==> src/rtl/proc_pkg.sv <==
`default_nettype none
// ============================================================================
// Module   : proc_pkg
// Purpose  : Shared opcode constants, instruction class, sequencer state and
//            decoded instruction-kind types for the bus-datapath sequencer.
// Revision : 1.0 - initial release
// ============================================================================
package proc_pkg;

    localparam logic [3:0] OP_LOAD   = 4'b0000;
    localparam logic [3:0] OP_COPY   = 4'b0001;
    localparam logic [3:0] OP_ADD    = 4'b0010;
    localparam logic [3:0] OP_ALU_LO = 4'b0010;
    localparam logic [3:0] OP_ALU_HI = 4'b1011;

    typedef enum logic [1:0] {
        CLS_REG  = 2'b00,
        CLS_ADDI = 2'b01,
        CLS_ILL  = 2'b10,
        CLS_SUBI = 2'b11
    } cls_e;

    typedef enum logic [1:0] {
        FETCH = 2'd0,
        T1    = 2'd1,
        T2    = 2'd2,
        T3    = 2'd3
    } st_e;

    typedef enum logic [2:0] {
        K_LOAD = 3'd0,
        K_COPY = 3'd1,
        K_ALU  = 3'd2,
        K_ADDI = 3'd3,
        K_SUBI = 3'd4,
        K_ILL  = 3'd5
    } kind_e;

endpackage : proc_pkg
`default_nettype wire

==> src/rtl/proc_ir_decode.sv <==
`default_nettype none
// ============================================================================
// Module   : proc_ir_decode
// Purpose  : Combinational instruction decoder: register fields, opcode,
//            instruction kind and the (possibly negated) immediate value.
// Revision : 1.0 - initial release
// ============================================================================
module proc_ir_decode
    import proc_pkg::*;
#(
    parameter  int REG_AW = 2,
    parameter  int DATA_W = 10,
    localparam int IR_W   = 2*REG_AW+6
) (
    input  logic [IR_W-1:0]   ir,
    output logic [REG_AW-1:0] rx,
    output logic [REG_AW-1:0] ry,
    output logic [3:0]        op,
    output kind_e             kind,
    output logic [DATA_W-1:0] imm_val
);

    localparam int IMM_W = REG_AW+4;

    cls_e              w_cls;
    logic [IMM_W-1:0]  w_field;
    logic [DATA_W-1:0] w_zext;

    assign rx      = ir[IR_W-1 -: REG_AW];
    assign ry      = ir[IR_W-1-REG_AW -: REG_AW];
    assign op      = ir[5:2];
    assign w_cls   = cls_e'(ir[1:0]);
    // The immediate reuses the Ry and op bits as one contiguous field.
    assign w_field = ir[IMM_W+1:2];
    assign w_zext  = DATA_W'(w_field);

    // Classify the instruction; class 10 and reserved register ops are illegal.
    always_comb begin
        kind = K_ILL;
        case (w_cls)
            CLS_REG: begin
                if (op == OP_LOAD)
                    kind = K_LOAD;
                else if (op == OP_COPY)
                    kind = K_COPY;
                else if (op >= OP_ALU_LO && op <= OP_ALU_HI)
                    kind = K_ALU;
                else
                    kind = K_ILL;
            end
            CLS_ADDI: kind = K_ADDI;
            CLS_SUBI: kind = K_SUBI;
            default:  kind = K_ILL;
        endcase
    end

    // SUBI feeds the adder with the negated immediate, wrapping at bus width.
    assign imm_val = (kind == K_SUBI) ? (-w_zext) : w_zext;

endmodule : proc_ir_decode
`default_nettype wire

==> src/rtl/proc_sequencer.sv <==
`default_nettype none
// ============================================================================
// Module   : proc_sequencer
// Purpose  : Multi-cycle instruction sequencer for the shared-bus datapath,
//            with fetch handshake, LOAD data stall and illegal-op reporting.
// Revision : 1.0 - initial release
// ============================================================================
module proc_sequencer
    import proc_pkg::*;
#(
    parameter  int REG_AW = 2,
    parameter  int DATA_W = 10,
    localparam int IR_W   = 2*REG_AW+6
) (
    input  logic              clk,
    input  logic              rst_n,
    input  logic [IR_W-1:0]   instr_in,
    input  logic              instr_valid,
    output logic              instr_ready,
    input  logic              data_valid,
    output logic [DATA_W-1:0] imm,
    output logic              imm_en,
    output logic [REG_AW-1:0] rin,
    output logic [REG_AW-1:0] rout,
    output logic              enw,
    output logic              enr,
    output logic              ain,
    output logic              gin,
    output logic              gout,
    output logic [3:0]        alu_op,
    output logic              ext,
    output logic              busy,
    output logic              instr_done,
    output logic              illegal
);

    st_e               r_state;
    logic [IR_W-1:0]   r_ir;
    logic [REG_AW-1:0] w_rx;
    logic [REG_AW-1:0] w_ry;
    logic [3:0]        w_op;
    kind_e             w_kind;
    logic [DATA_W-1:0] w_imm;

    proc_ir_decode #(
        .REG_AW (REG_AW),
        .DATA_W (DATA_W)
    ) u_decode (
        .ir      (r_ir),
        .rx      (w_rx),
        .ry      (w_ry),
        .op      (w_op),
        .kind    (w_kind),
        .imm_val (w_imm)
    );

    // Timestep state machine and instruction register.
    always_ff @(posedge clk or negedge rst_n) begin
        if (!rst_n) begin
            r_state <= FETCH;
            r_ir    <= '0;
        end else begin
            case (r_state)
                FETCH: begin
                    if (instr_valid) begin
                        r_ir    <= instr_in;
                        r_state <= T1;
                    end
                end
                T1: begin
                    case (w_kind)
                        K_LOAD:                r_state <= data_valid ? FETCH : T1;
                        K_ALU, K_ADDI, K_SUBI: r_state <= T2;
                        default:               r_state <= FETCH;
                    endcase
                end
                T2:      r_state <= T3;
                default: r_state <= FETCH;
            endcase
        end
    end

    // Control outputs decoded from timestep and instruction; one bus driver max.
    always_comb begin
        instr_ready = (r_state == FETCH);
        busy        = (r_state != FETCH);
        imm         = '0;
        imm_en      = 1'b0;
        rin         = '0;
        rout        = '0;
        enw         = 1'b0;
        enr         = 1'b0;
        ain         = 1'b0;
        gin         = 1'b0;
        gout        = 1'b0;
        alu_op      = 4'b0000;
        ext         = 1'b0;
        instr_done  = 1'b0;
        illegal     = 1'b0;
        case (r_state)
            T1: begin
                case (w_kind)
                    K_LOAD: begin
                        ext = 1'b1;
                        rin = w_rx;
                        if (data_valid) begin
                            enw        = 1'b1;
                            instr_done = 1'b1;
                        end
                    end
                    K_COPY: begin
                        enr        = 1'b1;
                        rout       = w_ry;
                        enw        = 1'b1;
                        rin        = w_rx;
                        instr_done = 1'b1;
                    end
                    K_ALU, K_ADDI, K_SUBI: begin
                        enr  = 1'b1;
                        rout = w_rx;
                        ain  = 1'b1;
                    end
                    default: begin
                        illegal    = 1'b1;
                        instr_done = 1'b1;
                    end
                endcase
            end
            T2: begin
                gin = 1'b1;
                if (w_kind == K_ALU) begin
                    enr    = 1'b1;
                    rout   = w_ry;
                    alu_op = w_op;
                end else begin
                    imm_en = 1'b1;
                    imm    = w_imm;
                    alu_op = OP_ADD;
                end
            end
            T3: begin
                gout       = 1'b1;
                enw        = 1'b1;
                rin        = w_rx;
                alu_op     = (w_kind == K_ALU) ? w_op : OP_ADD;
                instr_done = 1'b1;
            end
            default: ;
        endcase
    end

endmodule : proc_sequencer
`default_nettype wire

==> config.mk <==
export PLATFORM = ihp-sg13g2
export DESIGN_NAME = proc_sequencer
export DESIGN_NICKNAME = d
export VERILOG_FILES = /design/src/rtl/proc_pkg.sv /design/src/rtl/proc_ir_decode.sv /design/src/rtl/proc_sequencer.sv
export SDC_FILE = /design/constraint.sdc
export NUM_CORES = 1
export LEC_CHECK = 0
export ABC_AREA = 1
export BUFFER_PORTS_ARGS = -buffer_cell sg13g2_buf_2
export CAP_MARGIN = 10
export CORE_AREA = 24 24 87 90
export DETAILED_ROUTE_END_ITERATION = 16
export DIE_AREA = 0 0 111 114
export GPL_ROUTABILITY_DRIVEN = 1
export PLACE_DENSITY = 0.74
export SLEW_MARGIN = 20
export SYNTH_ARGS = -nofsm -noshare
export SYNTH_HDL_FRONTEND = slang
export SYNTH_SLANG_ARGS = --single-unit
==> constraint.sdc <==
create_clock -name clk -period 0.9 [get_ports clk]
set_input_delay 0.045 -clock clk [delete_from_list [all_inputs] [get_ports clk]]
set_output_delay 0.045 -clock clk [all_outputs]
set_load 0.03 [all_outputs]
* Yosys cells after proc, flatten, opt, wreduce, memory -nomap -nowiden
Index checks and enable logic that the tools add are counted.
Storage, ports and cells: bits in registers 12, bits in latches 0, memory bits (writable) 0, ROM bits 0, input port bits 14, output and inout port bits 29, logic and storage cells 64, memories kept 0
Operators by class: add/sub/neg operators 1, multiply operators 0, div/mod/pow operators 0, order comparisons 2, equal/unequal tests 11, shifts and indexed selects 0, mux-type cells 36, bitwise operators 0, reduce and logical (&&, ||, !) cells 12
Operators with widths (number):
- 10-bit 2-to-1 mux | 3
- 2-bit case mux with 2 select lines | 4
- 1-bit 2-to-1 mux | 14
- 6-bit negator with 10-bit output | 1
- 1-bit case mux with 2 select lines | 5
- 3-bit 2-to-1 mux | 3
- 3-bit case mux with 3 select lines | 1
- 4-bit 2-to-1 mux | 2
- 2-bit equality test, second input constant | 3
- 3-bit by 2-bit equality test with 1-bit output, second input constant | 2
- 2-bit 2-to-1 mux | 3
- 2-bit case mux with 3 select lines | 1
- 5-bit OR reduction | 1
- 2-bit by 1-bit equality test with 1-bit output, second input constant | 2
- 4-bit by 1-bit equality test with 1-bit output, second input constant | 1
- 4-bit by 2-bit greater-or-equal comparator with 1-bit output, second input constant | 1
- 4-bit less-or-equal comparator, second input constant | 1
- 2-bit zero test | 2
- 4-bit zero test | 1
- 2-bit OR reduction | 2
- 4-bit OR reduction | 1
- 3-bit by 1-bit equality test with 1-bit output, second input constant | 1
- 3-bit equality test, second input constant | 1
- 3-bit zero test | 1
- other kinds (5) | 5

* Depth between registers and ports, before layout
Gate-level depths: netlist of the first run.
depth in word-level cells 10, mapped depth 9, depth with buffers taken out 9

* Cells and area by module
A second synthesis of the first run with hierarchy kept.
Unflattened totals: cells, all modules 135, area total of the unflattened synthesis 1705.5 um^2
Modules (own cells, without submodules):
- proc_sequencer | times used 1, cells an instance 89, area each 1333.6 um^2, sequential area each 587.9 um^2
- proc_ir_decode | times used 1, cells an instance 46, area each 372.0 um^2, sequential area each 0.0 um^2

* Worst setup path after synthesis of the first run
No wires, ideal clock.
kind flip-flop to output port, start point reg r_state[1], end point out imm[7], arrival time 1.306 ns, required time 0.855 ns, slack -0.451 ns, cell stages (with the launch flop) 6, path buffers 1, cells stage by stage dfrbpq_1 -> inv_1 -> nor2_1 -> inv_1 -> nor3_1 -> buf_1
Between the ends: longest elaborated chain between the ends 2
Ends and longest elaborated chain:
- from (decl) | RTL line proc_sequencer.sv:37 | st_e r_state;
- from (signal assigned) | RTL line proc_sequencer.sv:72 | K_LOAD: r_state <= data_valid ? FETCH : T1;
- 2-bit equality test | RTL line proc_sequencer.sv:100 | case (r_state)
- 10-bit 2-to-1 mux | RTL line proc_sequencer.sv:100
- to (decl) | RTL line proc_sequencer.sv:21 | output logic [DATA_W-1:0] imm,
Every way passes these cells.

* Worst setup path in the final report of the first run
start point reg r_ir[4], end point out enr
Between the ends: longest elaborated chain between the ends 10, elaborated cells between the ends (all ways) 17, classes of those cells order compare: 2; eq/ne: 5; mux: 7; reduce/logical: 3
Ends and longest elaborated chain:
- from (decl) | RTL line proc_sequencer.sv:38 | logic [IR_W-1:0] r_ir;
- from (signal assigned) | RTL line proc_sequencer.sv:66 | r_ir <= instr_in;
- 4-bit by 2-bit greater-or-equal comparator with 1-bit output / 4-bit less-or-equal comparator (equally long branches) | RTL line proc_ir_decode.sv:46 | else if (op >= OP_ALU_LO && op <= OP_ALU_HI)
- 1-bit logical AND | RTL line proc_ir_decode.sv:46
- 3-bit 2-to-1 mux | RTL line proc_ir_decode.sv:46
- 3-bit 2-to-1 mux | RTL line proc_ir_decode.sv:44 | else if (op == OP_COPY)
- 3-bit 2-to-1 mux (*) | RTL line proc_ir_decode.sv:42 | if (op == OP_LOAD)
- 3-bit case mux with 3 select lines (*) | RTL line proc_ir_decode.sv:40 | case (w_cls)
- 3-bit by 2-bit equality test with 1-bit output, or another cell as far along | RTL line proc_sequencer.sv:102, proc_sequencer.sv:131
- 4-bit OR reduction (no source line)
- 1-bit 2-to-1 mux | RTL line proc_sequencer.sv:102 | case (w_kind)
- 1-bit case mux with 2 select lines (*) | RTL line proc_sequencer.sv:100
- to (decl) | RTL line proc_sequencer.sv:26 | output logic enr,
Mark *: on every way between the ends. The rest lies on a longest branch, timed or not.

==> results of run 1 <==
==> area by class of cell <==
class	count	area, um2
repair buffers	85	1090
fillers	165	1020
multi-input cells	84	942
flip-flops and latches	12	595
inverters	19	125
clock buffers	4	34.5
==> layer usage <==
metal / vias up / share of wire, % / global-route usage (%)
Metal5: - / 0 / 0
Metal4: 0 / 6.5 / 0
Metal3: 48 / 41 / 7.30
Metal2: 498 / 53 / 13.2
Metal1: 553 / - / -
==> cells by family (layout without fill, tap and decap cells) <==
group	Yosys count	count (layout)	share of synthesized area (%)
DFF	12	12	38.7
and+or+nand+nor	61	61	33.8
AOI/OAI and AO/OA	15	15	9.42
xor gates and xnor gates	4	4	3.82
buffers and inverters	23	108	9.55
muxes	4	4	4.77
==> state kept, by name, indices dropped and copies added, names as in the netlist <==
name and cells:
r_state 2, r_ir 10
==> Yosys cell counts <==
cell	instances
nor2_1	20
a21oi_1	12
inv_2	6
mux2_1	4
nor4_1	1
nand3b_1	1
nor2_2	3
nand4_1	1
or2_1	1
inv_1	13
nand2_2	5
buf_1	3
nor3_2	1
a21oi_2	1
a22oi_1	1
o21ai_1	1
buf_2	1
nor2b_1	2
xnor2_1	3
xor2_1	1
nand3_1	5
nor3_1	3
dfrbpq_1	12
nand2_1	18
==> where the power goes <==
group,internal (mW),total [mW],switching (mW)
sequential,1.08,1.27,0.189
clock,0.0793,0.194,0.115
combinational,1.38,2.87,1.49
==> placed cells by master, fill, tap and decap left out, types with 3 or more instances in the layout <==
master	instances
mux2_1	4
a21oi_2	6
dfrbpq_1	8
nand2_1	5
nand3_1	5
inv_2	9
buf_1	33
nor2_1	7
a21oi_1	7
xnor2_1	3
dfrbpq_2	4
nand2_2	18
nor3_2	3
buf_4	3
nor2_2	16
buf_2	30
buf_8	22
inv_1	9
==> worst reg2reg max path, stage by stage, from the launching register on <==
cell,delay (ps)
dfrbpq_2,220
nor3_2,140
nand2_2,130
nor2_2,90
buf_2,110
buf_1,70
nand3b_1,70
a22oi_1,70
==> path summary, 6_finish.rpt <==
check / to / cells past startpoint / start
worst max-delay path: enr / 8 / r_ir[4]$_DFFE_PN0P_
worst min-delay path: r_ir[3]$_DFFE_PN0P_ / 3 / instr_in[3]
worst max register to register: r_state[0]$_DFFE_PN0P_ / 7 / r_ir[4]$_DFFE_PN0P_
worst min register to register: r_state[0]$_DFFE_PN0P_ / 1 / r_state[0]$_DFFE_PN0P_
max in group asynchronous: r_ir[8]$_DFFE_PN0P_ / 2 / rst_n
min in group asynchronous: r_ir[5]$_DFFE_PN0P_ / 1 / rst_n
==> timing repair <==
| action | CTS | global route |
|---|---|---|
| hold buffers | 0 | 0 |
| setup buffers | 8 | 12 |
| cloned | 0 | 0 |
| endpoints found under the setup margin | 27 | 31 |
| pin swaps | 15 | 17 |
| gates resized for setup | 44 | 35 |
==> flow_summary.yaml, run 1 <==
sta:
  max-slew-margin-rel_pct: 92.8
  finalCritPeriodShare_pct: 134
  holdWs_ps: 45.6
  min_period_ps: 1210
  grt_setup_unrepaired: "true"
  finalSetupTns_ps: -6220
  clock_skew_ps: 0.170
  drv_fanout: 0
  drv_slew: 0
  worst_pin_slew_ps: 181
  setup_viol: 27
  max_freq_mhz: 829
  setup_ws_ps: -306
  finalHoldViolations: 0
critical_path:
  crit_chain: "buf_2 > inv_2 > nand3_1 > nor4_2 > nand2_2 > buf_1 > nand3_1 > buf_2"
  criticalPathCategory: "reg2out"
  arrival_ps: 1160
  cp-end-kind: "primary output"
  path_delay_family: "simple AND/OR/NAND/NOR gates"
  cp_data_required_time_ps: 850
  critPathSlowestCell: "dfrbpq_2"
  critPathBufInv: 4
  critPathMaxStageDelay_ps: 220
  critPathMaxFanout: 4
  rrSetupSlack_ps: -110
  worst_setup_path_start_kind: "flip-flop"
placed_design:
  place_congestion: 0.540
  place_inst: 183
  place_ws_ps: -74.3
  portBuffers: 42
  dp_hpwl_mm: 3.60
  place_area_um2: 2140
yosys:
  yosysWarnings: 1
  synth.avg_cell_area_um2: 12.8
  synthTopCellsByArea: "dfrbpq_1 (39%), nor2_1 (9.5%), nand2_1 (8.6%)"
  ys_ff_latch: 12
  synth_top_cell_area_share_pct: 38.7
  yosysSeqAreaShare_pct: 38.7
  synthCells: 119
  synthDistinctLibCells: 24
  synth_top_area_cell: "dfrbpq_1"
  syn-num-nets: 133
  synth.cell_area_um2: 1520
route:
  routedWlPerCell_um: 24.6
  viasPerCell: 5.39
  drt_iter0_markers: 119
  wl_metal3_mm: 2.04
  routed_wirelength_mm: 5.03
  remaining_drc_errors: 0
  wl_metal2_mm: 2.66
  vias: 1099
  ant_nets: 0
  drt_pass1_iterations: 4
  dr_wl_metal4_um: 327
finish:
  final_util_pct: 73.1
  antennaDiodeCount: 0
  nNetsFinal: 219
  drive_gt1_share_pct: 56.9
  instances_no_fill: 204
  area_delta_synth_final_pct: 82.9
  design_area_um2: 2780
flow_run:
  drv_cap: 0
worst_hold_path:
  hp-class: "in2reg"
floorplan:
  die_h_um: 114
  start_util_pct: 40.0
  ios: 43
  rows: 16
  dieWidth_um: 111
  die_area_um2: 12700
  coreArea_um2: 3800
  tapCellCount: 0
grt:
  grt_max_degree: 9
  grt_use_total_pct: 4.93
  antenna_found_initial: 0
  gr-total-overflow: 0
  grt_pass1_wl_mm: 6.75
  grt_pass1_vias: 989
pwr:
  power.density_nw_per_um2: 1560
  vdd.ir_drop.worst_mv: 24.6
  p_leak_nw: 96.7
  power.total_mw: 4.33
cts:
  cts_root_buffer: "buf_2"
  clkTransAtPathRegs_ps: 70
  htree_levels: 1
  ctsLongestPathBuffers: 2
  cts_tree: "done"
  insertion_delay_ps: 170
  cts-buffers-inserted: 3
  clock_sinks: 12
run_status:
  violations: "negative setup slack"
  status: "finished, violations left"
(Power assumes the default switching activity.)
==> inputs of run 2 (changes only) <==
--- a/config.mk
+++ b/config.mk
@@ -12,8 +12,9 @@
 export DETAILED_ROUTE_END_ITERATION = 16
 export DIE_AREA = 0 0 111 114
 export GPL_ROUTABILITY_DRIVEN = 1
-export PLACE_DENSITY = 0.74
+export PLACE_DENSITY = 0.79
 export SLEW_MARGIN = 20
 export SYNTH_ARGS = -nofsm -noshare
 export SYNTH_HDL_FRONTEND = slang
+export SYNTH_HIERARCHICAL = 1
 export SYNTH_SLANG_ARGS = --single-unit
==> run 2 against run 1 <==
The run still ends with negative setup slack unresolved; final area up 3.1%; sequential share of layout area down 0.52 points; clock skew up 7.8 ps; non-clock buffer count down 5; utilization up 2.3 points; via count down 4.2%; sequential power about the same; clock power down 7%; first-iteration DRC count down 34%; sequential cell count unchanged; synthesized area up 12%; largest power group unchanged.
==> flow_summary.yaml, run 2 <==
sta:
  setup_viol: 27
  finalHoldViolations: 0
  clock_skew_ps: 8.00
  grt_setup_unrepaired: "true"
  drv_slew: 0
  worst_pin_slew_ps: 214
  drv_fanout: 0
  holdWs_ps: 62.4
  min_period_ps: 1290
  max-slew-margin-rel_pct: 91.5
  max_freq_mhz: 773
  setup_ws_ps: -394
  finalCritPeriodShare_pct: 144
run_status:
  status: "finished, violations left"
  violations: "negative setup slack"
cts:
  insertion_delay_ps: 170
  cts_tree: "done"
  cts-buffers-inserted: 3
  cts_hold_buf: 0
  clock_sinks: 12
  htree_levels: 1
  clkTransAtPathRegs_ps: 70
  cts_root_buffer: "buf_2"
  ctsLongestPathBuffers: 2
yosys:
  yosysWarnings: 4
  yosysMostFrequentCell: "nand2_1"
  synthTopCellsByArea: "dfrbpq_1 (34%), mux2_1 (11%), nand2_1 (10%)"
  synthTopCellsByCount: "nand2_1 (24), inv_1 (18), buf_1 (12), dfrbpq_1 (12), nor2b_1 (12)"
  synth_top_area_cell: "dfrbpq_1"
  synth_comb_area_leader: "simple AND/OR/NAND/NOR gates"
  synthCells: 135
  synth_top_flop_cell: "dfrbpq_1"
  syn-num-nets: 149
  synth_simple_gate_area_share_pct: 32.3
  synth.avg_cell_area_um2: 12.6
  synthDistinctLibCells: 21
  synth.area.mux_share_pct: 10.6
  yosysSeqAreaShare_pct: 34.5
  synth.cell_area_um2: 1710
  synth_compound_area_share_pct: 5.32
  synth-xor-area-share_pct: 3.40
  synth_top_cell_area_share_pct: 34.5
  ys_ff_latch: 12
critical_path:
  cp_data_required_time_ps: 850
  path_delay_family: "simple AND/OR/NAND/NOR gates"
  crit_chain: "nor2_2 > nand2_2 > nand2_2 > a21oi_2 > inv_2 > nor3_2 > buf_2 > nand2_2 > nor2b_2 > buf_8"
  r2r_start: "r_ir[5]$_DFFE_PN0P_"
  cp-end-kind: "primary output"
  arrival_ps: 1250
  cp_common_cell: "nand2_2"
  critPathMaxStageDelay_ps: 210
  worstReg2RegEnd: "r_state[1]$_DFFE_PN0P_"
  critPathMaxFanout: 4
  rrSetupSlack_ps: -220
  worst_setup_path_start_kind: "flip-flop"
  critPathSlowestCell: "dfrbpq_2"
  r2r_cells: 10
  critPathBufInv: 3
  criticalPathCategory: "reg2out"
route:
  routedWlPerCell_um: 22.6
  ant_nets: 0
  viasPerCell: 5.11
  vias: 1053
  drt_pass1_iterations: 4
  routed_wirelength_mm: 4.65
  remaining_drc_errors: 0
  drt_iter0_markers: 78
finish:
  drive_gt1_share_pct: 57.8
  largest_register_ffs: 10
  final_common_cell: "buf_2"
  reg_top3: "r_ir x10, r_state x2"
  final_cell_mix: "buf_2 (29), buf_1 (28), buf_8 (24)"
  fillers: 158
  area_delta_synth_final_pct: 68.2
  nNetsFinal: 221
  antennaDiodeCount: 0
  design_area_um2: 2870
  top_register: "r_ir"
floorplan:
  rows: 16
  dieWidth_um: 111
  ios: 43
  coreArea_um2: 3800
  start_util_pct: 44.8
  die_area_um2: 12700
  tapCellCount: 0
  die_h_um: 114
grt:
  grt_use_total_pct: 4.96
  grt_max_degree: 9
  grt_pass1_vias: 1089
  antenna_found_initial: 0
  grt_pass1_wl_mm: 6.93
  gr-total-overflow: 0
placed_design:
  place_congestion: 0.530
  place_area_um2: 2390
  dp_hpwl_mm: 3.76
  portBuffers: 42
pwr:
  power_frac_comb_pct: 71.2
  seqPwrFrac_pct: 25.3
  p_leak_nw: 92.8
  p_int_mw: 3.06
  clock_power_share_pct: 3.5
  p_switching_mw: 2.06
  switching_share_pct: 40.2
  power.density_nw_per_um2: 1780
  vdd.ir_drop.worst_mv: 14.9
worst_hold_path:
  whs_endpoint: "r_ir[8]$_DFFE_PN0P_"
  hp-class: "in2reg"
  hp-start: "instr_in[8]"
  whs_path_depth: 2
flow_run:
  drv_cap: 0
-- run 2: power by group through the flow --
stage	sequential [mW]	combinational, mW	clock, mW
4_1_cts	1.29	3.56	0.180
6_report	1.30	3.64	0.180
2_1_floorplan	1.28	1.98	0
5_1_grt	1.32	3.88	0.198
3_5_place_dp	1.29	2.91	0
3_3_place_gp	1.28	2.81	0
-- run 2: repair_timing --
item,CTS,global route
setup buffers,6,6
pin swaps,13,5
gates resized for setup,59,10
endpoints found under the setup margin,35,36
-- run 2: through the flow --
stage	TNS (ps)	util (%)	setup WS [ps]	instances	total power [mW]
after global placement	-2870	62.9	-144	196	4.09
after CTS	-8170	74.4	-340	204	5.02
after global routing	-11170	75.4	-479	206	5.40
after detailed placement	-4400	62.9	-227	196	4.20
after floorplan	-2780	-	-200	135	3.26
final	-9190	75.4	-394	206	5.12
-- run 2: final cells by class --
cell class              count  area (um2)  share of cell area (%)
inverters                  22         140                    4.87
multi-input cells          88        1050                    36.7
flip-flops and latches     12         599                    20.9
clock buffers               4        34.5                    1.20
repair buffers             80        1040                    36.3
-- run 2: how the worst max path moves through the flow --
| stage | cells past startpoint | start | endpoint |
|---|---|---|---|
| finish | 10 | r_ir[4]$_DFFE_PN0P_ | alu_op[0] |
| global route | 9 | r_ir[5]$_DFFE_PN0P_ | enr |
| CTS | 10 | r_ir[4]$_DFFE_PN0P_ | alu_op[0] |
| detailed placement | 10 | r_ir[4]$_DFFE_PN0P_ | rout[0] |
| global placement | 10 | r_ir[4]$_DFFE_PN0P_ | rout[1] |
| floorplan | 6 | r_ir[4]$_DFFE_PN0P_ | enr |
-- run 2: kinds of logic (layout without fill, tap and decap cells) --
logic type	Yosys count	in the layout
mux	10	10
simple gates	64	64
xor+xnor	4	4
buf+inv	35	106
flops	12	12
compound gates	10	10
-- run 2: metal layers --
metal | track usage [%] | vias to the layer above | wire length, um
Metal2 | 14.2 | 473 | 2760
Metal5 | 0 | - | 0
Metal1 | - | 557 | -
Metal3 | 6.68 | 23 | 1750
Metal4 | 0 | 0 | 141
==> inputs of run 3 (changes only) <==
--- a/config.mk
+++ b/config.mk
@@ -13,6 +13,7 @@
 export DIE_AREA = 0 0 111 114
 export GPL_ROUTABILITY_DRIVEN = 1
 export PLACE_DENSITY = 0.79
+export RECOVER_POWER = 25
 export SLEW_MARGIN = 20
 export SYNTH_ARGS = -nofsm -noshare
 export SYNTH_HDL_FRONTEND = slang
==> run 3 against run 2 <==
Via count hardly changed; count of clock-buffer cells in the layout stayed put; the flow still finishes with violations (negative setup slack); non-clock buffer count did not move; routed wire length about the same; clock power about the same; sequential power about the same.
==> flow_summary.yaml, run 3 (synthesized netlist as in run 2, its figures left out) <==
floorplan:
  tapCellCount: 0
  die_h_um: 114
  start_util_pct: 44.8
  die_area_um2: 12700
  ios: 43
  dieWidth_um: 111
  rows: 16
  coreArea_um2: 3800
grt:
  antenna_found_initial: 0
  grt_max_degree: 9
  grt_use_total_pct: 4.96
  gr-total-overflow: 0
  grt_pass1_vias: 1089
  grt_pass1_wl_mm: 6.93
finish:
  antennaDiodeCount: 0
  final_common_cell: "buf_1"
  reg_top3: "r_ir x10, r_state x2"
  drive_gt1_share_pct: 57.3
  top_register: "r_ir"
  final_cell_mix: "buf_1 (29), buf_2 (28), buf_8 (24)"
  largest_register_ffs: 10
  instances_no_fill: 206
  design_area_um2: 2870
  nNetsFinal: 221
  fillers: 159
  area_delta_synth_final_pct: 68.1
sta:
  finalHoldViolations: 0
  max_freq_mhz: 773
  setup_ws_ps: -394
  setup_viol: 27
  drv_slew: 0
  max-slew-margin-rel_pct: 91.5
  finalCritPeriodShare_pct: 144
  grt_setup_unrepaired: "true"
  min_period_ps: 1290
  holdWs_ps: 62.4
  clock_skew_ps: 8.00
  finalSetupTns_ps: -9190
  drv_fanout: 0
  worst_pin_slew_ps: 214
cts:
  clock_sinks: 12
  htree_levels: 1
  ctsLongestPathBuffers: 2
  insertion_delay_ps: 170
  cts_tree: "done"
  clkTransAtPathRegs_ps: 70
  cts-buffers-inserted: 3
  cts_root_buffer: "buf_2"
route:
  remaining_drc_errors: 0
  routedWlPerCell_um: 22.6
  vias: 1052
  drt_pass1_iterations: 4
  viasPerCell: 5.11
  ant_nets: 0
  routed_wirelength_mm: 4.65
  drt_iter0_markers: 78
run_status:
  status: "finished, violations left"
  violations: "negative setup slack"
critical_path:
  startpoint: "r_ir[4]$_DFFE_PN0P_"
  critPathMaxStageDelay_ps: 210
  critPathSlowestCell: "dfrbpq_2"
  worst_setup_path_start_kind: "flip-flop"
  crit_chain: "nor2_2 > nand2_2 > nand2_2 > a21oi_2 > inv_2 > nor3_2 > buf_2 > nand2_2 > nor2b_2 > buf_8"
  critPathBufInv: 3
  r2r_start: "r_ir[5]$_DFFE_PN0P_"
  cp_common_cell: "nand2_2"
  critPathMaxFanout: 4
  arrival_ps: 1250
  path_delay_family: "simple AND/OR/NAND/NOR gates"
  criticalPathCategory: "reg2out"
  cp.depth: 10
  r2r_cells: 10
  cp_data_required_time_ps: 850
  cp-end-kind: "primary output"
worst_hold_path:
  hp-class: "in2reg"
  hp-start: "instr_in[8]"
  whs_path_depth: 2
placed_design:
  place_ws_ps: -227
  place_congestion: 0.530
  portBuffers: 42
  dp_hpwl_mm: 3.76
  place_inst: 196
  place_area_um2: 2390
flow_run:
  drv_cap: 0
pwr:
  p_leak_nw: 92.7
  power.density_nw_per_um2: 1780
  vdd.ir_drop.worst_mv: 15.5
## run 3: final timing paths
kind,end,slack (ps)
min in group asynchronous,r_ir[3]$_DFFE_PN0P_,140
max in group asynchronous,r_ir[1]$_DFFE_PN0P_,480
hold / removal,r_ir[8]$_DFFE_PN0P_,60
setup reg to reg,r_state[1]$_DFFE_PN0P_,-220
setup / recovery,alu_op[0],-390
hold reg to reg,r_ir[8]$_DFFE_PN0P_,340
## run 3: routing by layer
layer | vias up | wire length (um) | global-route usage (%)
Metal1 | 557 | - | -
Metal2 | 472 | 2760 | 14.2
Metal3 | 23 | 1750 | 6.68
Metal4 | 0 | 141 | 0
Metal5 | - | 0 | 0
## run 3: stage by stage
| stage | util [%] | total power [mW] |
|---|---|---|
| 2_1_floorplan | - | 3.26 |
| 3_3_place_gp | 62.9 | 4.09 |
| 3_5_place_dp | 62.9 | 4.20 |
| 4_1_cts | 74.4 | 5.02 |
| 5_1_grt | 75.4 | 5.40 |
| 6_report | 75.4 | 5.12 |
## run 3: final cells by class
class                      count  area, um2  share of cell area [%]
clock buffer                   4       34.5                    1.20
inverter                      22        140                    4.87
sequential                    12        599                    20.9
timing repair buffer          80       1040                    36.3
multi-input combinational     88       1050                    36.8
## run 3: timing repair
action | in CTS | in global routing
pin swaps | 13 | 5
hold buffers | 0 | 0
setup endpoints to repair | 35 | 36
setup buffers | 6 | 6
resized for setup | 59 | 10
## run 3: worst reg2reg max path, stage delays in order (launching register included)
cell and delay (ps):
dfrbpq_2 210, nor2_2 90, nand2_2 70, nand2_2 50, a21oi_2 110, nor2_2 90, nor2_2 50, nor3_2 160
inv_1 80, buf_1 80, nand2b_1 30
## run 3: where the power goes
group          internal (mW)  switching, mW
combinational           1.88           1.77
clock                 0.0789          0.101
sequential              1.11          0.189
total                   3.06           2.06
